<file path="src/rtl/pc_pkg.sv">
// ============================================================================
// Module      : pc_pkg
// Description : Shared types and constants for the PC generator slice.
// Revision    : 1.0 - initial release
// ============================================================================
`default_nettype none

package pc_pkg;

    typedef enum logic [1:0] {
        CAUSE_TRAP   = 2'd0,
        CAUSE_BRANCH = 2'd1,
        CAUSE_JAL    = 2'd2,
        CAUSE_JALR   = 2'd3
    } redirect_cause_t;

    localparam int XLEN_DEFAULT = 32;
    localparam int c_inc_full   = 4;
    localparam int c_inc_comp   = 2;

endpackage

`default_nettype wire

</file>
<file path="src/rtl/pc_gen_if.sv">
// ============================================================================
// Module      : pc_gen_if
// Description : Request/response bundle between the core and pc_gen.
//               instr_compressed exists only when PC_GEN_RVC_EN is defined.
// Revision    : 1.0 - initial release
// ============================================================================
`default_nettype none

interface pc_gen_if #(
    parameter int XLEN = pc_pkg::XLEN_DEFAULT
);
    import pc_pkg::*;

    logic                  stall;
    logic                  pc_ready;
    logic                  redirect_valid;
    redirect_cause_t       redirect_cause;
    logic [XLEN-1:0]       redirect_target;
    logic                  ras_push;
    logic                  ras_pop;
    logic [XLEN-1:0]       ras_push_addr;
`ifdef PC_GEN_RVC_EN
    logic                  instr_compressed;
`endif
    logic [XLEN-1:0]       pc;
    logic                  pc_valid;
    logic [XLEN-1:0]       ras_top;
    logic                  ras_empty;
    logic                  misaligned;
    logic [XLEN-1:0]       misaligned_addr;

    modport master (
`ifdef PC_GEN_RVC_EN
        output instr_compressed,
`endif
        output stall, pc_ready, redirect_valid, redirect_cause, redirect_target,
        output ras_push, ras_pop, ras_push_addr,
        input  pc, pc_valid, ras_top, ras_empty, misaligned, misaligned_addr
    );

    modport slave (
`ifdef PC_GEN_RVC_EN
        input  instr_compressed,
`endif
        input  stall, pc_ready, redirect_valid, redirect_cause, redirect_target,
        input  ras_push, ras_pop, ras_push_addr,
        output pc, pc_valid, ras_top, ras_empty, misaligned, misaligned_addr
    );

endinterface

`default_nettype wire

</file>
<file path="src/rtl/pc_ras.sv">
// ============================================================================
// Module      : pc_ras
// Description : Circular return-address stack; overflow overwrites the oldest.
// Revision    : 1.0 - initial release
// ============================================================================
`default_nettype none

module pc_ras #(
    parameter int XLEN      = 32,
    parameter int RAS_DEPTH = 4
) (
    input  wire logic            clk,
    input  wire logic            reset_n,
    input  wire logic            push,
    input  wire logic            pop,
    input  wire logic [XLEN-1:0] push_addr,
    output logic      [XLEN-1:0] top,
    output logic                 empty
);

    localparam int c_ptr_w = (RAS_DEPTH > 1) ? $clog2(RAS_DEPTH) : 1;
    localparam int c_cnt_w = $clog2(RAS_DEPTH + 1);
    localparam logic [c_cnt_w-1:0] c_full = c_cnt_w'(RAS_DEPTH);

    logic [XLEN-1:0]    r_stack [RAS_DEPTH];
    logic [c_ptr_w-1:0] r_ptr;
    logic [c_cnt_w-1:0] r_count;
    logic [c_ptr_w-1:0] w_ptr_inc;

    assign w_ptr_inc = r_ptr + c_ptr_w'(1);

    always_ff @(posedge clk or negedge reset_n) begin
        if (!reset_n) begin
            r_ptr   <= '0;
            r_count <= '0;
            for (int i = 0; i < RAS_DEPTH; i++) begin
                r_stack[i] <= '0;
            end
        end else if (push && pop) begin
            r_stack[r_ptr] <= push_addr;
        end else if (push) begin
            // Pointer wraps over the oldest slot once the stack is full.
            r_stack[w_ptr_inc] <= push_addr;
            r_ptr              <= w_ptr_inc;
            if (r_count != c_full) begin
                r_count <= r_count + c_cnt_w'(1);
            end
        end else if (pop && (r_count != '0)) begin
            r_ptr   <= r_ptr - c_ptr_w'(1);
            r_count <= r_count - c_cnt_w'(1);
        end
    end

    assign empty = (r_count == '0);
    assign top   = empty ? '0 : r_stack[r_ptr];

endmodule

`default_nettype wire

</file>
<file path="src/rtl/pc_gen.sv">
// ============================================================================
// Module      : pc_gen
// Description : Fetch PC generator with redirect, alignment check and RAS.
//               Define PC_GEN_RVC_EN for compressed-instruction support.
// Revision    : 1.0 - initial release
// ============================================================================
`default_nettype none

module pc_gen
    import pc_pkg::*;
#(
    parameter int              XLEN         = XLEN_DEFAULT,
    parameter logic [XLEN-1:0] RESET_VECTOR = '0,
    parameter int              RAS_DEPTH    = 4
) (
    input wire logic clk,
    input wire logic reset_n,
    pc_gen_if.slave  bus
);

    logic [XLEN-1:0] r_pc;
    logic            r_valid;
    logic            r_misaligned;
    logic [XLEN-1:0] r_misaligned_addr;

    logic [XLEN-1:0] w_target;
    logic [XLEN-1:0] w_inc;
    logic            w_aligned;
    logic            w_advance;

    always_comb begin
        w_target = bus.redirect_target;
        case (bus.redirect_cause)
            CAUSE_TRAP: w_target[1:0] = 2'b00;
            CAUSE_JALR: w_target[0]   = 1'b0;
            default:    ;
        endcase
    end

`ifdef PC_GEN_RVC_EN
    assign w_aligned = ~w_target[0];
    assign w_inc     = bus.instr_compressed ? XLEN'(c_inc_comp) : XLEN'(c_inc_full);
`else
    assign w_aligned = (w_target[1:0] == 2'b00);
    assign w_inc     = XLEN'(c_inc_full);
`endif

    assign w_advance = r_valid && !bus.stall && bus.pc_ready;

    always_ff @(posedge clk or negedge reset_n) begin
        if (!reset_n) begin
            r_pc              <= RESET_VECTOR;
            r_valid           <= 1'b0;
            r_misaligned      <= 1'b0;
            r_misaligned_addr <= '0;
        end else begin
            r_valid      <= 1'b1;
            r_misaligned <= 1'b0;
            // A rejected redirect still wins over advance: pc holds.
            if (bus.redirect_valid) begin
                if (w_aligned) begin
                    r_pc <= w_target;
                end else begin
                    r_misaligned      <= 1'b1;
                    r_misaligned_addr <= w_target;
                end
            end else if (w_advance) begin
                r_pc <= r_pc + w_inc;
            end
        end
    end

    assign bus.pc              = r_pc;
    assign bus.pc_valid        = r_valid & ~bus.stall;
    assign bus.misaligned      = r_misaligned;
    assign bus.misaligned_addr = r_misaligned_addr;

    pc_ras #(
        .XLEN      (XLEN),
        .RAS_DEPTH (RAS_DEPTH)
    ) u_ras (
        .clk       (clk),
        .reset_n   (reset_n),
        .push      (bus.ras_push),
        .pop       (bus.ras_pop),
        .push_addr (bus.ras_push_addr),
        .top       (bus.ras_top),
        .empty     (bus.ras_empty)
    );

endmodule

`default_nettype wire

</file>
<file path="src/flat_wrapper.sv">
// flat-port wrapper written by rule: the top's interface ports become plain ports
module pc_gen_flat import pc_pkg::*;
#(
    parameter int              XLEN         = XLEN_DEFAULT,
    parameter logic [XLEN-1:0] RESET_VECTOR = '0,
    parameter int              RAS_DEPTH    = 4
)
  (clk, reset_n, bus_stall, bus_pc_ready, bus_redirect_valid, bus_redirect_cause, bus_redirect_target, bus_ras_push, bus_ras_pop, bus_ras_push_addr, bus_pc, bus_pc_valid, bus_ras_top, bus_ras_empty, bus_misaligned, bus_misaligned_addr);
  pc_gen_if #(.XLEN(XLEN)) bus_i ();
  input wire logic clk;
  input wire logic reset_n;
  input wire logic [$bits(bus_i.stall)-1:0] bus_stall;
  input wire logic [$bits(bus_i.pc_ready)-1:0] bus_pc_ready;
  input wire logic [$bits(bus_i.redirect_valid)-1:0] bus_redirect_valid;
  input wire logic [$bits(bus_i.redirect_cause)-1:0] bus_redirect_cause;
  input wire logic [$bits(bus_i.redirect_target)-1:0] bus_redirect_target;
  input wire logic [$bits(bus_i.ras_push)-1:0] bus_ras_push;
  input wire logic [$bits(bus_i.ras_pop)-1:0] bus_ras_pop;
  input wire logic [$bits(bus_i.ras_push_addr)-1:0] bus_ras_push_addr;
  output wire logic [$bits(bus_i.pc)-1:0] bus_pc;
  output wire logic [$bits(bus_i.pc_valid)-1:0] bus_pc_valid;
  output wire logic [$bits(bus_i.ras_top)-1:0] bus_ras_top;
  output wire logic [$bits(bus_i.ras_empty)-1:0] bus_ras_empty;
  output wire logic [$bits(bus_i.misaligned)-1:0] bus_misaligned;
  output wire logic [$bits(bus_i.misaligned_addr)-1:0] bus_misaligned_addr;
  assign bus_i.stall = bus_stall;
  assign bus_i.pc_ready = bus_pc_ready;
  assign bus_i.redirect_valid = bus_redirect_valid;
  assign bus_i.redirect_cause = bus_redirect_cause;
  assign bus_i.redirect_target = bus_redirect_target;
  assign bus_i.ras_push = bus_ras_push;
  assign bus_i.ras_pop = bus_ras_pop;
  assign bus_i.ras_push_addr = bus_ras_push_addr;
  assign bus_pc = bus_i.pc;
  assign bus_pc_valid = bus_i.pc_valid;
  assign bus_ras_top = bus_i.ras_top;
  assign bus_ras_empty = bus_i.ras_empty;
  assign bus_misaligned = bus_i.misaligned;
  assign bus_misaligned_addr = bus_i.misaligned_addr;
  pc_gen #(.XLEN(XLEN), .RESET_VECTOR(RESET_VECTOR), .RAS_DEPTH(RAS_DEPTH)) u_core (.clk(clk), .reset_n(reset_n), .bus(bus_i));
endmodule
</file>
<file path="config.mk">
export PLATFORM = asap7
export DESIGN_NAME = pc_gen_flat
export DESIGN_NICKNAME = d
export VERILOG_FILES = /design/src/rtl/pc_pkg.sv /design/src/rtl/pc_gen_if.sv /design/src/rtl/pc_ras.sv /design/src/rtl/pc_gen.sv /design/src/flat_wrapper.sv
export SDC_FILE = /design/constraint.sdc
export NUM_CORES = 1
export LEC_CHECK = 0
export BUFFER_PORTS_ARGS = -buffer_cell BUFx3_ASAP7_75t_R
export CORE_ASPECT_RATIO = 0.7
export CORE_UTILIZATION = 60
export CORNER = BC
export DETAILED_ROUTE_END_ITERATION = 7
export GPL_ROUTABILITY_DRIVEN = 0
export GPL_TIMING_DRIVEN = 0
export HOLD_SLACK_MARGIN = 12.0
export MAX_ROUTING_LAYER = M5
export PLACE_DENSITY = 0.83
export REMOVE_ABC_BUFFERS = 1
export SLEW_MARGIN = 25
export SYNTH_ARGS = -nofsm -noshare
export SYNTH_HDL_FRONTEND = slang
export SYNTH_SLANG_ARGS = --single-unit
</file>
<file path="constraint.sdc">
# times in ps, capacitances in fF
create_clock -name clk -period 457 [get_ports clk]
set_input_delay 22.85 -clock clk [delete_from_list [all_inputs] [get_ports clk]]
set_output_delay 22.85 -clock clk [all_outputs]
set_load 2 [all_outputs]
</file>
# Yosys cells after proc, flatten, opt, wreduce, memory -nomap -nowiden

Cells that the tools add are included.

Bits in registers: 199
Logic and storage cells: 72
Input port bits: 73

Mux-type cells: 24
$add $sub $neg: 5
Bitwise operators: 6
$lt $le $gt $ge: 4
Equality and inequality tests: 4
Reductions and logical operators: 19

Operators with widths:

| cell                                                | count |
|---|---|
| bitwise mux 128 bit                                 | 2 |
| two-way mux 128 bit                                 | 2 |
| two-way mux 32 bit                                  | 8 |
| demux 32 bit (select 2 bit)                         | 2 |
| binary-select mux 32 bit (select 2 bit)             | 1 |
| adder 32 x 3 -> 32 bit (second input constant)      | 1 |
| two-way mux 3 bit                                   | 3 |
| >= comparator 3 bit (second input constant)         | 2 |
| logical AND 1 bit                                   | 6 |
| < comparator 3 x 1 -> 1 bit (second input constant) | 2 |
| NOT 2 -> 3 bit                                      | 2 |
| AND reduction 2 bit                                 | 3 |
| nonzero test 2 bit                                  | 3 |
| zero test 2 bit                                     | 2 |
| two-way mux 1 bit                                   | 4 |
| two-way mux 2 bit                                   | 2 |
| != test 2 x 1 -> 1 bit (second input constant)      | 2 |
| adder 3 x 1 -> 3 bit (second input constant)        | 1 |
| zero test 3 bit                                     | 1 |
| != test 3 bit (second input constant)               | 1 |
| NOT 1 bit                                           | 3 |
| AND reduction 3 bit                                 | 1 |
| nonzero test 3 bit                                  | 1 |
| subtractor 3 x 1 -> 3 bit (second input constant)   | 1 |
| 6 further kinds                                     | 6 |

# Longest topological paths before layout

Depth in word-level cells: 9
Depth in mapped cells: 8
Gate-level depth less buffers: 5

# Modules after synthesis

From an unflattened synthesis, not the netlist that was laid out.

Cells, all modules: 1121
Area total of the unflattened synthesis: 157.479 µm²

Modules (own cells, without submodules):

| module | area each (µm²) | instances | cells each |
|---|---|---|---|
| pc_ras | 102.089         | 1         | 712 |
| pc_gen | 55.389          | 1         | 409 |

# Worst setup path before layout

OpenSTA, ideal clock, no wires.

Path type: reg-to-reg
From: reg u_core.r_pc[10] (netlist: u_core.bus.pc[10])
To: reg u_core.r_pc[23] (netlist: u_core.bus.pc[23])
Required time: 441.5 ps
Arrival: 201.6 ps
Setup time: 15.5 ps
Period minus slack after synthesis: 217.0 ps
Cell stages (with the launch flop): 7
Path buffers: 1
Slack: 240.0 ps
Cells stage by stage: DFFASRHQNx1 > BUFx6f > OR5x1 > OR4x2 > OR5x1 > AO21x1 > AOI22x1

Word-level cells in the longest chain between the ends: 3

Ends and longest elaborated chain:

| what                     | line         | source |
|---|---|---|
| start: declaration       | pc_gen.sv:21 | `logic [XLEN-1:0] r_pc;` |
| start signal: assignment | pc_gen.sv:62 | `r_pc <= w_target;` |
| start signal: assignment | pc_gen.sv:68 | `r_pc <= r_pc + w_inc;` |
| adder 32 x 3 -> 32 bit   | pc_gen.sv:68 |  |
| two-way mux 32 bit       | pc_gen.sv:67 | `end else if (w_advance) begin` |
| two-way mux 32 bit       | pc_gen.sv:60 | `if (bus.redirect_valid) begin` |

No other way between the ends. The select of a mux whose other input is x is not followed.
A chain may end at the register's enable or synchronous reset.

# Final worst setup path

From: reg u_core.u_ras.r_ptr[1]
To: reg u_core.u_ras.r_stack[35] (netlist name)

Word-level cells in the longest chain between the ends: 9

Ends and longest elaborated chain:

| what                                                                                            | line         | source |
|---|---|---|
| start: declaration                                                                              | pc_ras.sv:26 | `logic [c_ptr_w-1:0] r_ptr;` |
| start signal: assignment                                                                        | pc_ras.sv:44 | `r_ptr <= w_ptr_inc;` |
| start signal: assignment                                                                        | pc_ras.sv:49 | `r_ptr <= r_ptr - c_ptr_w'(1);` |
| adder 2 x 1 -> 2 bit                                                                            | pc_ras.sv:30 | `assign w_ptr_inc = r_ptr + c_ptr_w'(1);` |
| NOT 2 -> 3 bit (implied by the code)                                                            | pc_ras.sv:43 | `r_stack[w_ptr_inc] <= push_addr;` |
| >= comparator 3 bit (implied by the code) / < comparator 3 x 1 -> 1 bit (equally long branches) | pc_ras.sv:43 |  |
| logical AND 1 bit (implied by the code)                                                         | pc_ras.sv:43 |  |
| two-way mux 32 bit (implied by the code)                                                        | pc_ras.sv:43 |  |
| demux 32 bit (select 2 bit)                                                                     | pc_ras.sv:43 |  |
| bitwise mux 128 bit                                                                             | pc_ras.sv:43 |  |
| two-way mux 128 bit                                                                             | pc_ras.sv:41 | `end else if (push) begin` |
| two-way mux 128 bit *                                                                           | pc_ras.sv:39 | `end else if (push && pop) begin` |
| end signal: indexed assignment                                                                  | pc_ras.sv:40 | `r_stack[r_ptr] <= push_addr;` |
| end signal: indexed assignment                                                                  | pc_ras.sv:43 |  |
| end: declaration                                                                                | pc_ras.sv:25 | `logic [XLEN-1:0] r_stack [RAS_DEPTH];` |

Mark *: on every way between the ends. The rest lies on a longest branch, timed or not. The select of a mux whose other input is x is not followed.

==> metrics.md <==
| Metric | Value |
|---|---|
| Largest net degree at the start of global routing | 80 |
| Worst endpoint required time | roughly 510 ps |
| Clk pwr share | between 10 and 15% |
| Int Power | ~2300 uW |
| Crit-path max FO | 37 |
| Worst slew pin tran | between 200 and 250 ps |
| Routed vias/inst | a little under 7 |
| Layout cell share with drive strength beyond 1 | about 44% |
| Synthesis-stage register bit count | roughly 200 |
| Critical Path Source Type | flop |
| Net Sw Frac | 35.9% |
| Unrepaired setup endpoints after global routing | no |
| Mapped Avg Cell Area | 0.139 um2 |
| 1st-pass router iterations | 4 |
| Pwr Density | approximately 17000 nW/um2 |
| Top Ports | between 150 and 200 |
| Postcts setup bufs | 0 |
| I/O Buffers | 171 |
| Crit path top cell by count | BUFx16f |
| Cell count after synthesis | about 1100 |
| # nets final | 1848 |
| Logic gate share of total power | between 50% and 60% |
| CTS resizes | 0 |
| First-pass GRT wire length | about 6.1 mm |
| Min-Delay Startpoint | bus_redirect_valid |
| Placed cells | 1532 |
| Cells along the critical path | INVx1, OR3x1, AO21x2, BUFx16f, BUFx16f, NAND2x1, OA21x2 |
| Fin worst setup slack | -1.19 ps |
| Final Setup Violations | 3 |
| WL per Instance | a little over 2 um |
| M4 wire length | roughly 510 um |
| Die X | around 21 um |
| Clock sink count | about 200 |
| Slew Viols, Final | 0 |
| Yosys cell types | 33 |
| Wire length on M2 | ~1.2 mm |
| Fillcell total | around 1000 |
| Clock Skew | about 5.4 ps |
| Ys Warns | 1 |
| Crit. End Element | flop |
| # rows | 49 |
| Max cap viols | 0 |
| Post-Syn Area | 156 um2 |
| Die area | ~330 um2 |
| Fin crit share | 100% |
| Clk slew on worst S/H paths | ~14 ps |
| Chip Height | 15.5 um |
| R2r startpoint | u_core.u_ras.r_ptr[1] |
| Outcome | finished, violations left |
| Total GRT Usage | between 10% and 20% |
| Clock buffer depth | 2 |
| Hold endpoint | u_core.bus.pc[22] |
| Post-Layout Cell Count | between 1500 and 2000 |
| NetSw | 1290 uW |
| Clock root buffer | BUFx4 |
| Final hold vios | 0 |
| Setup slack, reg-to-reg | -1 ps |
| Failing checks | setup timing |
| WS Path Type | reg2reg |
| DRC errors left | 0 |
| Critical-path top delay cell | INVx1 |
| Sequential area share after synthesis | 48.3% |
| Sequential power share | around a third |
| Vias | 13000 |
| Inserted Clock Buffers | 17 |
| Antenna cell count | 0 |
| Core area | 254 um2 |
| Routed Antenna Nets | 0 |
| LEAKAGE | 0.109 uW |
| Hold crit path type | in2reg |
| Gr ovfl total | 0 |
| Clock Latency Late Sink | between 60 and 70 ps |
| Worst VDD drop | approximately 6500 uV |
| Rel. slew slack | around a third |
| Achievable Freq | approximately 2200 MHz |
| M3 WL | 1.97 mm |
| Final critical-path required period | around 460 ps |
| Arrival time worst endpoint | between 500 and 600 ps |
| Highest routed layer | M5 |
| CTS tree | built |
| Detailed placement HPWL | approximately 2.2 mm |
| Number of H-tree levels | 4 |
| Worst r2r path cells | 7 |
| Synthesis-to-finish area growth | 35.4% |
| Vias in the first global route | approximately 12000 |
| Worst Hold Depth | 4 |
| Crit path largest cell delay | 122 ps |
| Final wirelength | about 3.8 mm |
| Hold slack | about 12 ps |
| Starting DRT DRC Count | between 200 and 300 |
| Starting density of the core | around 61% |
| R2r endpoint | u_core.u_ras.r_stack[35] |
## through the flow
| step | instance area [um2] | setup slack, ps | TNS, ps | util [%] | total power [uW] |
|---|---|---|---|---|---|
| 6_report | 211 | -1.19 | -2.84 | 83.1 | 3580 |
| 5_1_grt | 211 | 0.537 | 0 | 83.1 | 3680 |
| 4_1_cts | 210 | 21.9 | 0 | 82.7 | 3550 |
| 3_5_place_dp | 182 | 32.9 | 0 | 71.4 | 2890 |
| 3_3_place_gp | 177 | -263 | -33288 | 69.4 | 2860 |
| 2_1_floorplan | 159 | -175 | -20266 | - | 2480 |
## how the worst max path moves through the flow
stage,startpoint,slack (ps),cells after the start,to
after CTS,u_core.u_ras.r_ptr[1],22,4,bus_ras_top[4]
after global routing,u_core.u_ras.r_ptr[1],0.5,7,u_core.u_ras.r_stack[35]
final,u_core.u_ras.r_ptr[1],-1,7,u_core.u_ras.r_stack[35]
after global placement,u_core.u_ras.r_ptr[0],-263,4,u_core.u_ras.r_stack[79]
after detailed placement,u_core.u_ras.r_ptr[1],33,7,u_core.u_ras.r_stack[32]
after floorplan,u_core.u_ras.r_ptr[0],-175,4,u_core.u_ras.r_stack[79]
## layout by cell type (no fill, tap or decap), types with 5 or more instances in the layout
| cell | count |
|---|---|
| OA211x2 | 65 |
| AND2x2 | 38 |
| AO21x1 | 122 |
| OAI21x1 | 10 |
| INVx1 | 148 |
| OR3x1 | 26 |
| BUFx16f | 12 |
| DFFASRHQNx1 | 199 |
| BUFx2 | 320 |
| AND3x1 | 8 |
| OR2x2 | 5 |
| BUFx6f | 8 |
| BUFx3 | 170 |
| OR5x1 | 10 |
| NOR2x1 | 73 |
| AOI22x1 | 11 |
| OAI22x1 | 7 |
| INVx5 | 5 |
| OR4x1 | 21 |
| OA21x2 | 117 |
| AO32x1 | 5 |
| NAND2x1 | 137 |
| BUFx10 | 20 |
| TIEHIx1 | 200 |
| OA22x2 | 5 |
| AOI21x1 | 15 |
## logic make-up after synthesis
group	after synthesis	share of synthesized area, %
flip-flops	199	48.3
other	1	0.0280
AND/OR/NAND/NOR	325	18.7
XOR/XNOR	4	0.411
buffers and inverters	231	8.11
AO/OA/AOI/OAI	365	24.4
## state kept, by name, indices dropped and copies added, names as in the netlist
name                        flops
u_core.bus.misaligned_addr     32
u_core.bus.misaligned           1
u_core.u_ras.r_ptr              2
u_core.u_ras.r_stack          128
u_core.bus.pc                  32
u_core.u_ras.r_count            3
u_core.r_valid                  1
## area by class of cell
cell class	instances	area, um2	share of cell area (%)
tie	200	8.75	4.14
sequential	199	75.4	35.7
clock inverter	13	1.91	0.903
inverter	149	6.53	3.09
clock buffer	19	3.83	1.81
multi-input combinational	694	68.1	32.2
tap	98	2.86	1.35
timing repair buffer	514	44.0	20.8
## synth_stat cells, drive strengths merged
master / number / area [um2]
TIEHI: 1 / 0.0437
AND2: 38 / 3.32
XNOR2: 3 / 0.481
NOR2: 73 / 6.39
OR4: 22 / 2.26
OAI21: 10 / 1.17
BUF: 82 / 6.14
AO32: 5 / 0.583
OA21: 117 / 11.9
INV: 149 / 6.52
OR5: 10 / 1.17
NAND2: 137 / 12.0
AO22: 4 / 0.525
AOI22: 11 / 1.60
AOI21: 15 / 1.75
AND4: 1 / 0.102
AOI211: 1 / 0.175
OAI22: 7 / 1.02
NOR3: 2 / 0.321
OR2: 5 / 0.437
OA22: 5 / 0.729
OR3: 27 / 2.41
OA222: 1 / 0.175
DFFASRHQN: 199 / 75.4
AO21: 124 / 10.8
OA211: 65 / 7.58
XOR2: 1 / 0.160
AND3: 10 / 0.875
## worst max-delay path: cells and delay by family, from the launching register on
kind,cells,cell delay [ps]
AOI/OAI and AO/OA,2,55
and+or+nand+nor,2,60
buffers and inverters,3,171
DFF,1,122
## power groups by stage
stage | Combinational, uW | Clock [uW] | Sequential, uW
3_5_place_dp | 1650 | 0 | 1240
5_1_grt | 1890 | 544 | 1250
6_report | 1820 | 524 | 1230
4_1_cts | 1790 | 525 | 1230
3_3_place_gp | 1560 | 0 | 1300
2_1_floorplan | 1210 | 0 | 1270
## repair_timing
action / CTS / global route
hold buffers: 314 / 6
endpoints found under the hold margin: 315 / 14
endpoints found under the setup margin: 0 / 0
## metal layers
metal  GRT usage (%)  up-vias
M3              30.3     1061
M1                 -     4840
M7                 -        -
M6                 -        0
M4              4.84      122
M2              30.6     6961
M5              2.73        0
(Power assumes the default switching activity.)
